### config.mk
export PLATFORM = asap7
export DESIGN_NAME = traffic_light_monitor
export DESIGN_NICKNAME = d
export VERILOG_FILES = /design/src/rtl/traffic_light_monitor.sv
export SDC_FILE = /design/constraint.sdc
export NUM_CORES = 1
export LEC_CHECK = 0
export BUFFER_PORTS_ARGS = -buffer_cell BUFx3_ASAP7_75t_R
export CORE_UTILIZATION = 30
export CORNER = BC
export DETAILED_ROUTE_END_ITERATION = 16
export PLACE_DENSITY = 0.48
export SLEW_MARGIN = 20
export SYNTH_ARGS = -nofsm -noshare
export SYNTH_HDL_FRONTEND = slang
export SYNTH_SLANG_ARGS = --single-unit
### constraint.sdc
# times in ps, capacitances in fF
create_clock -name clk -period 620 [get_ports clk]
set_input_delay 31 -clock clk [delete_from_list [all_inputs] [get_ports clk]]
set_output_delay 31 -clock clk [all_outputs]
set_load 1 [all_outputs]
### src/rtl/traffic_light_monitor.sv
// Passive checker for the RED/GREEN/YELLOW lights bus.
// Optional err_clr port: define TLM_ERR_CLEAR_EN.
module traffic_light_monitor #(
  parameter int RED_CYC    = 8,
  parameter int GREEN_CYC  = 6,
  parameter int YELLOW_CYC = 2,
  parameter int CNT_W      = 8,
  parameter int CYC_W      = 16
) (
  input  logic             clk,
  input  logic             reset,
`ifdef TLM_ERR_CLEAR_EN
  input  logic             err_clr,
`endif
  input  logic [2:0]       lights,
  output logic [1:0]       phase,
  output logic [CNT_W-1:0] phase_cnt,
  output logic [CYC_W-1:0] cycle_cnt,
  output logic             err_illegal,
  output logic             err_seq,
  output logic             err_timing,
  output logic             err_any
);

  typedef enum logic [1:0] {
    SYNC   = 2'd0,
    RED    = 2'd1,
    GREEN  = 2'd2,
    YELLOW = 2'd3
  } phase_t;

  localparam logic [2:0] C_RED = 3'b100;
  localparam logic [2:0] C_YEL = 3'b010;
  localparam logic [2:0] C_GRN = 3'b001;

  localparam logic [CNT_W-1:0] CNT_MAX = '1;
  localparam logic [CNT_W-1:0] RED_N   = CNT_W'(RED_CYC);
  localparam logic [CNT_W-1:0] GRN_N   = CNT_W'(GREEN_CYC);
  localparam logic [CNT_W-1:0] YEL_N   = CNT_W'(YELLOW_CYC);

  phase_t           st, st_n, code_ph, succ;
  logic [2:0]       lights_d;
  logic [CNT_W-1:0] cnt_n, req;
  logic [CYC_W-1:0] cyc_n;
  logic             ill_n, seq_n, tim_n;
  logic             primed;
  logic             changed;
  logic             clr;

`ifdef TLM_ERR_CLEAR_EN
  assign clr = err_clr;
`else
  assign clr = 1'b0;
`endif

  assign phase   = st;
  assign changed = (lights != lights_d);

  // Decode the bus; anything not one-hot maps to SYNC.
  always_comb begin
    code_ph = SYNC;
    unique case (1'b1)
      (lights == C_RED): code_ph = RED;
      (lights == C_GRN): code_ph = GREEN;
      (lights == C_YEL): code_ph = YELLOW;
      default:           code_ph = SYNC;
    endcase
  end

  // Required length and legal successor of the current phase.
  always_comb begin
    req  = CNT_MAX;
    succ = SYNC;
    unique case (st)
      RED:    begin req = RED_N; succ = GREEN;  end
      GREEN:  begin req = GRN_N; succ = YELLOW; end
      YELLOW: begin req = YEL_N; succ = RED;    end
      default: begin req = CNT_MAX; succ = SYNC; end
    endcase
  end

  // Next phase, counters and flags; clear loses to a new error.
  always_comb begin
    st_n  = st;
    cyc_n = cycle_cnt;
    ill_n = err_illegal & ~clr;
    seq_n = err_seq & ~clr;
    tim_n = err_timing & ~clr;
    if (changed)
      cnt_n = CNT_W'(1);
    else if (phase_cnt == CNT_MAX)
      cnt_n = phase_cnt;
    else
      cnt_n = phase_cnt + CNT_W'(1);
    if (code_ph == SYNC)
      ill_n = 1'b1;
    // First edge after reset only captures the bus: that phase is partial.
    if (!primed) begin
      st_n = SYNC;
    end else if (changed) begin
      if (st == SYNC) begin
        st_n = code_ph;
      end else begin
        if (phase_cnt != req)
          tim_n = 1'b1;
        st_n = code_ph;
        if (code_ph != SYNC) begin
          if (code_ph != succ)
            seq_n = 1'b1;
          else if (st == YELLOW)
            cyc_n = cycle_cnt + CYC_W'(1);
        end
      end
    end
  end

  // State, counter and sticky-flag registers.
  always_ff @(posedge clk or negedge reset) begin
    if (!reset) begin
      st          <= SYNC;
      lights_d    <= 3'b000;
      primed      <= 1'b0;
      phase_cnt   <= '0;
      cycle_cnt   <= '0;
      err_illegal <= 1'b0;
      err_seq     <= 1'b0;
      err_timing  <= 1'b0;
      err_any     <= 1'b0;
    end else begin
      st          <= st_n;
      lights_d    <= lights;
      primed      <= 1'b1;
      phase_cnt   <= cnt_n;
      cycle_cnt   <= cyc_n;
      err_illegal <= ill_n;
      err_seq     <= seq_n;
      err_timing  <= tim_n;
      err_any     <= ill_n | seq_n | tim_n;
    end
  end

endmodule

-- Word-level counts from Yosys, hierarchy flattened
Cells that the tools add are included.
- flip-flop bits (word level): 34
- input port bits: 5
- output and inout bits: 30
- add/subtract/negate cells: 2
- eq/ne operators: 12
- mux-type cells: 17
- bitwise operators: 4
- reduce and logical (&&, ||, !) cells: 4
- operators by type and width (kind ; number):
    $pmux 8 s3 ; 1
    $add 16x1->16 const B ; 1
    $mux 8 ; 2
    $pmux 2 s3 ; 2
    $mux 1 ; 10
    $add 8x1->8 const B ; 1
    $eq 8x8->1 const B ; 1
    $ne 8x8->1 ; 1
    $reduce_and 6->1 ; 1
    $eq 2x2->1 const B ; 2
    $logic_not 2->1 ; 2
    $mux 2 ; 2
    $eq 3x1->1 const B ; 1
    $eq 3x2->1 const B ; 1
    $eq 3x3->1 const B ; 1
    $ne 3x3->1 ; 1
    $eq 2x1->1 const B ; 1
    $ne 2x1->1 const B ; 1
    $ne 2x2->1 ; 1
    $ne 2x2->1 const B ; 1
    $not 1->1 ; 2
    $or 1x1->1 ; 2
    $reduce_bool 2->1 ; 1

-- Logic depth before layout (Yosys ltp)
Gate-level depths: netlist of run 1.
- depth in word-level cells: 10
- depth in mapped cells: 8
- depth with buffers taken out: 6

-- Worst setup path after synthesis of run 1
OpenSTA, ideal clock, no wires.
- path kind: reg-to-reg
- from: register cycle_cnt[1]
- to: register cycle_cnt[15]
- library setup time: 15.2 ps
- arrival time: 220.5 ps
- data required time: 604.8 ps
- setup slack: 384.3 ps
- cell stages (with the launch flop): 7
- path buffers: 0
- cell sequence: DFFASRHQNx1 OR5x1 OR3x1 OR3x2 OR5x1 OR3x1 XNOR2x1
- longest elaborated chain between the ends: 1
- RTL lines (element ; line ; source):
    start: declaration ; 18 ; output logic [CYC_W-1:0] cycle_cnt,
    start signal: assignment ; 134 ; cycle_cnt <= cyc_n;
    $add 16x1->16 ; 111 ; cyc_n = cycle_cnt + CYC_W'(1);
No other way between the ends.
A chain may end at the register's enable or synchronous reset.

-- Final worst setup path of run 1
- from: register st[1] (netlist: phase[1])
- to: register cycle_cnt[12]
- longest elaborated chain between the ends: 5
- elaborated cells between the ends (all ways): 9
- RTL lines (element ; line ; source):
    start: declaration ; 41 ; phase_t st, st_n, code_ph, succ;
    start signal: assignment ; 130 ; st <= st_n;
    $eq 2x2->1, or another cell as far along ; 74, 110 ;
    $pmux 2 s3 ; 74 ; unique case (st)
    $ne 2x2->1 ; 108 ; if (code_ph != succ)
    $not 1->1 (no source line) ; -- ;
    $reduce_and 6->1 (no source line) * ; -- ;
Every way passes the cells marked *; elsewhere a longest branch is shown, timed or not.

==> results.tsv, run 1 <==
stage	metric	value	unit
synthesis	synth.most_common_cell	INVx1	
global_routing	use_m2	0.1111	
setup_path	worst_setup_path_end_kind	register	
timing	min_period	260.1	ps
power	fin_total_pwr	136.7	uW
timing	clock-skew-final	3.220	ps
synthesis	synth_cell_types	29	
final_layout	fin_util	0.3865	
final_layout	nets	250	
global_routing	use_m4	0.01808	
setup_path	crit_chain	OR5x1 > OR4x1 > OR3x4 > OR2x2 > XNOR2x2	
setup_path	path_delay_family	simple AND/OR/NAND/NOR gates	
job	cap_violations	0	
clocking	numClockSinks	34	
timing	setup_ws	359.9	ps
setup_path	cpMaxStageDelayCell	DFFASRHQNx1	
setup_path	cp_data_required_time	647	ps
synthesis	yosys-top-cells-count	36 x INVx1, 34 x DFFASRHQNx1, 15 x XNOR2x2	
timing	fmax	3.844	GHz
timing	hold_violations	0	
timing	setup_tns	0	ps
global_routing	busiest_layer	M2	
power	ir_worst_vdd	0.9635	mV
drt	antenna_left	0	
floorplanning	initial_utilization	0.3062	
floorplanning	die_width	11.30	um
floorplanning	dieArea	127.7	um2
floorplanning	core_area	84.77	um2
drt	dr.pass1.iters	2	
placed_design	pre_cts_ws	354.2	ps
power	power_leakage	17.55	nW
final_layout	diodes	0	
drt	wl_per_cell	1.494	um
synthesis	synth_area	25.95	um2
clocking	cts_buffers	5	
placed_design	dp_hpwl	336.2	um
final_layout	multi_input_area	10.91	um2
synthesis	syn-instance-count	173	
drt	route.detailed.drc	0	
hold_path	hold_class	input port to register	
final_layout	drive_above_1_share	0.3577	
clocking	cts_buffer_depth	2	
setup_path	arrival	287	ps
synthesis	yosys-top-cells-area	DFFASRHQNx1 50%, XNOR2x2 9.3%, INVx1 6.1%, OR3x1 3.0%, OR4x1 2.8%	
global_routing	grt_usage	0.04671	
drt	drt-initial-drc-count	49	
global_routing	grt-ovfl-total	0	
setup_path	max_stage_delay	68	ps
timing	relSlewSlack	0.7471	
global_routing	grt_pass1_vias	1646	
floorplanning	ioPinCount	35	
floorplanning	rows	34	
timing	rsz0062_at_grt	no	
synthesis	yosys_register_bits	34	
final_layout	area_growth	26.24	%
synthesis	ys_seq_area_frac	0.4966	
synthesis	synthFlopType	DFFASRHQNx1	
clocking	cts_tree	done	
timing	slew_violations	0	
placed_design	gp_congestion	0.5087	
clocking	clk_latency	39	ps
clocking	hold_buffers	4	
final_layout	fill_cells	468	
setup_path	cp_max_fo	12	
clocking	clk_pin_slew	27	ps
floorplanning	die_h	11.30	um
final_layout	seq_area	12.89	um2
setup_path	path_buf_inv	0	
clocking	cts_setup_buffers	0	
drt	vias	1763	
placed_design	portBuffers	34	
clocking	cts-htree-levels	2	
synthesis	yosysTopAreaCellShare	0.4966	
setup_path	start_kind	register	
timing	worst_slew_pin_slew	80.93	ps
drt	drt-total-wl	469	um
timing	period_share	0.4196	
synthesis	ys_warn_count	1	
synthesis	synth_top_cell_by_area	DFFASRHQNx1	
clocking	root_buffer	BUFx2	
synthesis	async_flop_share	1.000	
global_routing	grt_start_max_net_pins	35	
power	power_density	4173	nW/um2
timing	setup_violations	0	
setup_path	worstSetupPathType	register to register	
global_routing	use_m3	0.08057	
status	status	finished, final reports clean	
clocking	ctsResizeCount	0	
drt	vias_per_cell	5.615	
global_routing	grt_pass1_wl	752	um
synthesis	avgSynthCellArea	0.1500	um2
-- final cells by class --
type,instances,share of cell area
multi-input cells,95,0.3329
tie cells,35,0.04673
flip-flops and latches,34,0.3934
repair buffers,38,0.09969
well taps,68,0.06053
inverters,36,0.04806
clock buffers,5,0.01113
clock inverters,3,0.007566
-- metal layers --
| metal | vias up | wire length (um) |
|---|---|---|
| M4 | 26 | 34 |
| M2 | 994 | 202 |
| M1 | 664 | - |
| M6 | 0 | 0 |
| M5 | 0 | 24 |
| M7 | - | 0 |
| M3 | 79 | 207 |
-- placed cells by master, fill, tap and decap left out --
master       Yosys  routed
XNOR2x1          2       2
INVx3            0       2
OAI21x1          4       4
OR2x2            6       6
AND2x2           4       4
AOI211x1         2       2
OR3x2            1       1
AO21x1           6       6
AND3x1           5       5
BUFx2            5       9
OA211x2          4       4
OA21x2           4       4
INVx5            0       1
AOI21x1          1       1
TIEHIx1          1      35
INVx1           36      36
XNOR2x2         15      15
AO22x1           1       1
OR5x1            3       3
OR4x1            7       7
NAND2x1          4       4
OR3x1            9       9
AO221x1          1       1
DFFASRHQNx1     34      34
BUFx3            2      34
AO32x1           2       2
AND5x1           1       1
NOR2x1           5       5
OR3x4            4       4
MAJx2            1       1
XOR2x2           3       3
-- sequential cells by signal, summed over array words and instances, names as in the netlist --
signal and count:
phase_cnt 8, err_seq 1, phase 2, err_any 1, err_illegal 1, primed 1
err_timing 1, lights_d 3, cycle_cnt 16
-- path summary, 6_finish.rpt --
kind / cells after the start / slack, ps / start / endpoint
max: 5 / 360 / phase[1] / cycle_cnt[12]
min: 2 / 7 / lights[1] / lights_d[1]
max reg2reg: 5 / 360 / phase[1] / cycle_cnt[12]
min reg2reg: 1 / 39 / err_timing / err_timing
max in group asynchronous: 2 / 590 / reset / cycle_cnt[1]
min in group asynchronous: 2 / 7 / reset / err_any
-- metrics by stage --
stage | hold WS [ps] | std cells | instance area [um2]
detailed placement | 38.96 | 302 | 31.86
global route | 4.627 | 314 | 32.76
finish | 6.585 | 314 | 32.76
CTS | 5.315 | 314 | 32.76
floorplan | 14.10 | 207 | 27.44
global placement | 38.75 | 302 | 31.86
-- power breakdown --
| group | switching, mW | internal, mW |
|---|---|---|
| Clock | 0.0320 | 0.0142 |
| Sequential | 0.00324 | 0.0611 |
| Combinational | 0.0130 | 0.0132 |
-- logic make-up (layout without fill, tap and decap cells) --
group | after synthesis | after routing | synth area share
AOI/OAI and AO/OA | 25 | 25 | 0.1096
xor gates and xnor gates | 20 | 20 | 0.1247
adders and majority gates | 1 | 1 | 0.005056
buffers and inverters | 43 | 82 | 0.08146
DFF | 34 | 34 | 0.4966
other | 1 | 35 | 0.001685
and+or+nand+nor | 49 | 49 | 0.1809
Power figures use the tool's default switching activity.
==> run 2: changes to the inputs <==
- PLACE_DENSITY: 0.48 -> 0.49
- clock period: 620 -> 230 ps (I/O delays scaled with it)
==> run 2 against run 1 <==
  * Clock power rose by 140%
  * Cell area rose by 3.8%
  * Routed wire length fell by 4.1%
  * Core utilization rose by 1.5 points
  * Register-to-register slack got worse by 350 ps
  * Sequential share of layout area fell by 1.4 points
  * Count of clock-buffer cells in the layout rose by 2
  * Highest routed layer unchanged
  * Non-clock buffer count rose by 16
==> results.tsv, run 2 (synthesis gave the netlist of run 1 again) <==
stage	metric	value	unit	change
hold_path	hold_class	input port to register		
clocking	clk_latency	37	ps	-2 ps
timing	period_share	0.9778		+0.5582
clocking	cts_buffers	5		unchanged
drt	vias_per_cell	5.398		-3.9%
drt	drt-initial-drc-count	32		-35%
setup_path	cp_data_required_time	254	ps	-393 ps
final_layout	final_cells	329		+4.8%
setup_path	path_delay_family	simple AND/OR/NAND/NOR gates		
timing	fmax	4.446	GHz	+16%
setup_path	r2r-end	cycle_cnt[15]		
clocking	ctsResizeCount	0		unchanged
power	power_leakage	19.24	nW	+9.7%
setup_path	cp_max_fo	3		-9
floorplanning	initial_utilization	0.3062		unchanged
floorplanning	die_width	11.30	um	unchanged
clocking	cts_buffer_depth	2		unchanged
timing	slew_violations	0		unchanged
final_layout	final_common_cell	BUFx3		
final_layout	nets	266		+6.4%
hold_path	holdPathEnd	lights_d[1]		
setup_path	crit_chain	OR5x1 > OR3x1 > OR3x2 > OR5x1 > OR3x1 > XNOR2x1		
status	status	finished, final reports clean		
final_layout	design_area	34.00	um2	+3.8%
drt	route.detailed.drc	0		unchanged
final_layout	regMostFlops	cycle_cnt		
clocking	numClockSinks	34		unchanged
global_routing	grt_pass1_wl	741	um	-1.5%
setup_path	max_stage_delay	45	ps	-23 ps
final_layout	area_growth	31.01	%	
drt	antenna_left	0		unchanged
setup_path	reg2reg_slack	5	ps	-355 ps
timing	setup_ws	5.100	ps	-354.8 ps
setup_path	arrival	249	ps	-38 ps
global_routing	grt_usage	0.04539		-0.001315
hold_path	min_from	lights[1]		
drt	vias	1776		+0.74%
job	cap_violations	0		unchanged
setup_path	start_kind	register		
timing	setup_violations	0		unchanged
clocking	clk_pin_slew	22	ps	-5 ps
final_layout	largest_reg_flops	16		unchanged
timing	clock-skew-final	3.143	ps	-0.07640 ps
hold_path	holdPathStages	3		+1
clocking	root_buffer	BUFx2		
placed_design	dp_hpwl	328.5	um	-2.3%
setup_path	r2r_cells	6		+1
setup_path	worst_setup_path_end_kind	register		
timing	worst_slew_pin_slew	107.9	ps	+26.99 ps
timing	hold_slack	4.365	ps	-2.220 ps
global_routing	grt_pass1_vias	1633		-0.79%
global_routing	grt_start_max_net_pins	35		unchanged
setup_path	cpMaxStageDelayCell	DFFASRHQNx1		
drt	wl_per_cell	1.368	um	-8.4%
setup_path	worstSetupPathType	register to register		
power	ir_worst_vdd	2.436	mV	+150%
clocking	cts_tree	done		
final_layout	drive_above_1_share	0.3946		+0.03691
power	power_density	10570	nW/um2	+150%
drt	drt-total-wl	450	um	-4.1%
placed_design	placed_area	32.73	um2	+2.7%
timing	rsz0062_at_grt	no		
floorplanning	ioPinCount	35		unchanged
clocking	cts-htree-levels	2		unchanged
setup_path	path_buf_inv	0		unchanged
global_routing	grt-ovfl-total	0		unchanged
final_layout	largestRegisters	cycle_cnt (16), phase_cnt (8), lights_d (3)		
floorplanning	die_h	11.30	um	unchanged
final_layout	diodes	0		unchanged
floorplanning	rows	34		unchanged
floorplanning	dieArea	127.7	um2	unchanged
placed_design	portBuffers	34		unchanged
timing	min_period	224.9	ps	-35.24 ps
drt	dr.pass1.iters	3		+1
final_layout	fill_cells	462		-1.3%
placed_design	gp_congestion	0.5231		+2.8%
timing	hold_violations	0		unchanged
placed_design	dp.cells	312		+3.3%
setup_path	regToRegStartpoint	cycle_cnt[4]		
floorplanning	core_area	84.77	um2	unchanged
final_layout	layout_common_cells	46 x BUFx3, 36 x INVx1, 35 x TIEHIx1		
timing	relSlewSlack	0.6627		-0.08435
placed_design	pre_cts_ws	5.397	ps	-348.8 ps
-- run 2: cell count changes in the layout (fill, tap and decap cells not counted) --
cell,before,now
BUFx2,9,15
BUFx3,34,46
INVx3,2,0
INVx5,1,0
-- run 2: worst min-delay path: stages --
cell   delay [ps]
BUFx2          11
BUFx3          17
BUFx2          16
-- run 2: timing repair --
action                                  4_1_cts  5_1_grt
endpoints found under the setup margin        0        1
hold buffers                                  8        0
setup buffers                                 0        2
hold endpoints to repair                     37        0
-- run 2: through the flow --
stage	utilization	TNS, ps	power, mW
3_5_place_dp	0.3861	0	0.2515
4_1_cts	0.3990	0	0.3642
6_report	0.4011	0	0.3593
5_1_grt	0.4011	0	0.3756
2_1_floorplan	-	-8.364	0.2272
3_3_place_gp	0.3861	0	0.2515
-- run 2: power by group --
group          switching [mW]  internal (mW)  leakage [nW]
clock                  0.0697         0.0404         0.304
sequential            0.00635          0.165          3.80
combinational          0.0383         0.0398          15.1
-- run 2: final cells by class --
| type | count | area, um2 | share of cell area |
|---|---|---|---|
| tie cells | 35 | 1.531 | 0.04503 |
| multi-input cells | 95 | 10.91 | 0.3208 |
| repair buffers | 54 | 4.607 | 0.1355 |
| well taps | 68 | 1.983 | 0.05832 |
| flip-flops and latches | 34 | 12.89 | 0.3791 |
| inverters | 36 | 1.575 | 0.04631 |
| clock buffers | 7 | 0.5103 | 0.01501 |
-- run 2: per-layer routing --
layer / wire (um) / vias up / GRT usage
M7: 0 / - / 0
M6: 0 / 0 / 0
M5: 18 / 0 / 0.01810
M4: 29 / 23 / 0.01679
M3: 204 / 71 / 0.08230
M2: 198 / 985 / 0.1072
M1: - / 697 / -
-- run 2: how the worst max path moves through the flow --
stage / slack, ps / cells past startpoint / endpoint / from
CTS: 2 / 6 / cycle_cnt[15] / cycle_cnt[4]
floorplan: -6 / 6 / cycle_cnt[15] / cycle_cnt[1]
global route: 0.5 / 6 / cycle_cnt[15] / cycle_cnt[4]
finish: 5 / 6 / cycle_cnt[15] / cycle_cnt[4]
global placement: 7 / 6 / cycle_cnt[15] / cycle_cnt[4]
detailed placement: 5 / 6 / cycle_cnt[15] / cycle_cnt[4]
==> run 3: changes to the inputs <==
- PLACE_DENSITY: 0.49 -> unset
==> run 3 against run 2 <==
  * Sequential power barely moved
  * Critical path depth unchanged
  * Flip-flop and latch count stayed put
  * Register-to-register slack barely moved
  * Total power increased by 12%
  * Core utilization rose by 0.50 points
  * Largest cell class unchanged
==> results.tsv, run 3 (synthesis gave the netlist of run 1 again) <==
stage	metric	value	unit	change
power	power.internal	287.7	uW	+17%
floorplanning	die_width	11.30	um	unchanged
drt	wl_m3	198	um	-2.9%
final_layout	largestRegisters	cycle_cnt (16), phase_cnt (8), lights_d (3)		
placed_design	gp_congestion	0.5066		-3.2%
drt	antenna_left	0		unchanged
final_layout	area_growth	32.64	%	
setup_path	cp_max_fo	3		unchanged
timing	min_period	224.7	ps	-0.1680 ps
power	netSwitchingFraction	0.2883		-0.02976
final_layout	fill_cells	432		-6.5%
clocking	root_buffer	BUFx2		
clocking	clk_latency	38	ps	about the same
floorplanning	rows	34		unchanged
setup_path	worstSetupPathType	register to register		
power	clockPowerShare	0.385		+0.079
setup_path	crit_chain	OR5x1 > OR3x1 > OR3x2 > OR5x1 > OR3x1 > XNOR2x1		
drt	route.detailed.drc	0		unchanged
setup_path	max_stage_delay	46	ps	about the same
drt	dr.pass1.iters	2		-1
floorplanning	initial_utilization	0.3062		unchanged
job	cap_violations	0		unchanged
final_layout	seq_area	12.89	um2	unchanged
floorplanning	ioPinCount	35		unchanged
timing	fmax	4.450	GHz	about the same
timing	hold_violations	0		unchanged
power	ir_worst_vdd	3.368	mV	+38%
final_layout	largest_reg_flops	16		unchanged
final_layout	drive_above_1_share	0.3992		+0.004604
placed_design	portBuffers	34		unchanged
final_layout	multi_input_area	10.91	um2	unchanged
global_routing	grt-ovfl-total	0		unchanged
power	combPwrFrac	0.191		-0.026
clocking	cts_buffers	5		unchanged
drt	top_layer_used	M5		
hold_path	hold_class	input port to register		
global_routing	grt_pass1_wl	741	um	unchanged
floorplanning	dieArea	127.7	um2	unchanged
clocking	numClockSinks	34		unchanged
timing	setup_violations	0		unchanged
timing	clock-skew-final	3.666	ps	+0.5227 ps
final_layout	final_common_cell	BUFx3		
status	status	finished, final reports clean		
setup_path	arrival	249	ps	about the same
power	power_density	11740	nW/um2	+11%
final_layout	layout_common_cells	47 x BUFx3, 36 x INVx1, 35 x TIEHIx1		
drt	vias	1744		-1.8%
drt	drt-initial-drc-count	31		-3.1%
setup_path	worst_setup_path_end_kind	register		
final_layout	nets	267		+0.38%
setup_path	cpMaxStageDelayCell	DFFASRHQNx1		
clocking	cts_tree	done		
timing	setup_tns	0	ps	unchanged
drt	wl_m2	192	um	-3.0%
drt	vias_per_cell	5.269		-2.4%
power	power_leakage	19.75	nW	+2.6%
setup_path	path_buf_inv	0		unchanged
timing	worst_slew_pin_slew	107.2	ps	-0.7118 ps
power	p_sw	116.5	uW	+2.0%
timing	relSlewSlack	0.6650		+0.002224
setup_path	cp_data_required_time	254	ps	about the same
timing	setup_ws	5.268	ps	+0.1680 ps
floorplanning	die_h	11.30	um	unchanged
power	pwr-share-seq	0.423		-0.053
clocking	clk_pin_slew	24	ps	+2 ps
clocking	ctsResizeCount	0		unchanged
floorplanning	core_area	84.77	um2	unchanged
placed_design	dp_hpwl	332.9	um	+1.3%
placed_design	pre_cts_ws	3.184	ps	-2.213 ps
global_routing	grt_usage	0.04574		+0.0003513
timing	slew_violations	0		unchanged
final_layout	diodes	0		unchanged
final_layout	regMostFlops	cycle_cnt		
drt	wl_m4	37	um	+28%
timing	period_share	0.9771		about the same
drt	wl_per_cell	1.344	um	-1.7%
setup_path	path_delay_family	simple AND/OR/NAND/NOR gates		
global_routing	grt_pass1_vias	1716		+5.1%
global_routing	grt_start_max_net_pins	35		unchanged
clocking	cts_buffer_depth	2		unchanged
drt	drt-total-wl	445	um	-1.1%
clocking	cts-htree-levels	2		unchanged
setup_path	start_kind	register		
-- run 3: path summary, 6_finish.rpt --
| check | start | endpoint | slack, ps | cells after the start |
|---|---|---|---|---|
| setup / recovery | cycle_cnt[3] | cycle_cnt[15] | 5 | 6 |
| hold / removal | lights[1] | lights_d[1] | 3 | 3 |
| setup reg to reg | cycle_cnt[3] | cycle_cnt[15] | 5 | 6 |
| hold reg to reg | err_timing | err_timing | 39 | 1 |
| max in group asynchronous | reset | cycle_cnt[4] | 195 | 3 |
| min in group asynchronous | reset | err_any | 12 | 3 |
-- run 3: power by group through the flow --
stage / Sequential, mW / Combinational, mW / Clock [mW]
2_1_floorplan: 0.176 / 0.0515 / 0
3_3_place_gp: 0.176 / 0.0749 / 0
3_5_place_dp: 0.176 / 0.0750 / 0
4_1_cts: 0.171 / 0.0782 / 0.160
5_1_grt: 0.172 / 0.0818 / 0.167
6_report: 0.171 / 0.0773 / 0.156
-- run 3: stage by stage --
stage          total power, mW  cell area, um2  utilization  hold WS [ps]  cells
3_3_place_gp            0.2509           32.73       0.3861         19.15    312
3_5_place_dp            0.2511           32.73       0.3861         19.25    312
6_report                0.4042           34.42       0.4061         3.386    331
5_1_grt                 0.4206           34.42       0.4061         1.164    331
2_1_floorplan           0.2272           27.44            -        -5.404    207
4_1_cts                 0.4091           34.16       0.4030         1.636    328
-- run 3: worst reg2reg max path, stage by stage, from the launching register on --
cell and delay (ps):
DFFASRHQNx1 46, OR5x1 37, OR3x1 25, OR3x2 27, OR5x1 41, OR3x1 27
XNOR2x1 10
-- run 3: area by class of cell --
type | instances | area share
tap | 68 | 0.05760
sequential | 34 | 0.3744
multi-input combinational | 95 | 0.3168
timing repair buffer | 55 | 0.1364
inverter | 36 | 0.04574
tie | 35 | 0.04447
clock buffer | 8 | 0.02457
-- run 3: timing repair --
| item | in CTS | in global routing |
|---|---|---|
| pin swaps | 1 | 5 |
| hold buffers | 8 | 0 |
| endpoints found under the hold margin | 37 | 0 |
| setup endpoints to repair | 1 | 2 |
| setup buffers | 0 | 3 |
-- run 3: per-layer routing --
| layer | track usage | up-vias |
|---|---|---|
| M7 | 0 | - |
| M6 | 0 | 0 |
| M5 | 0.01776 | 0 |
| M4 | 0.02357 | 18 |
| M3 | 0.08206 | 71 |
| M2 | 0.1034 | 955 |
| M1 | - | 700 |
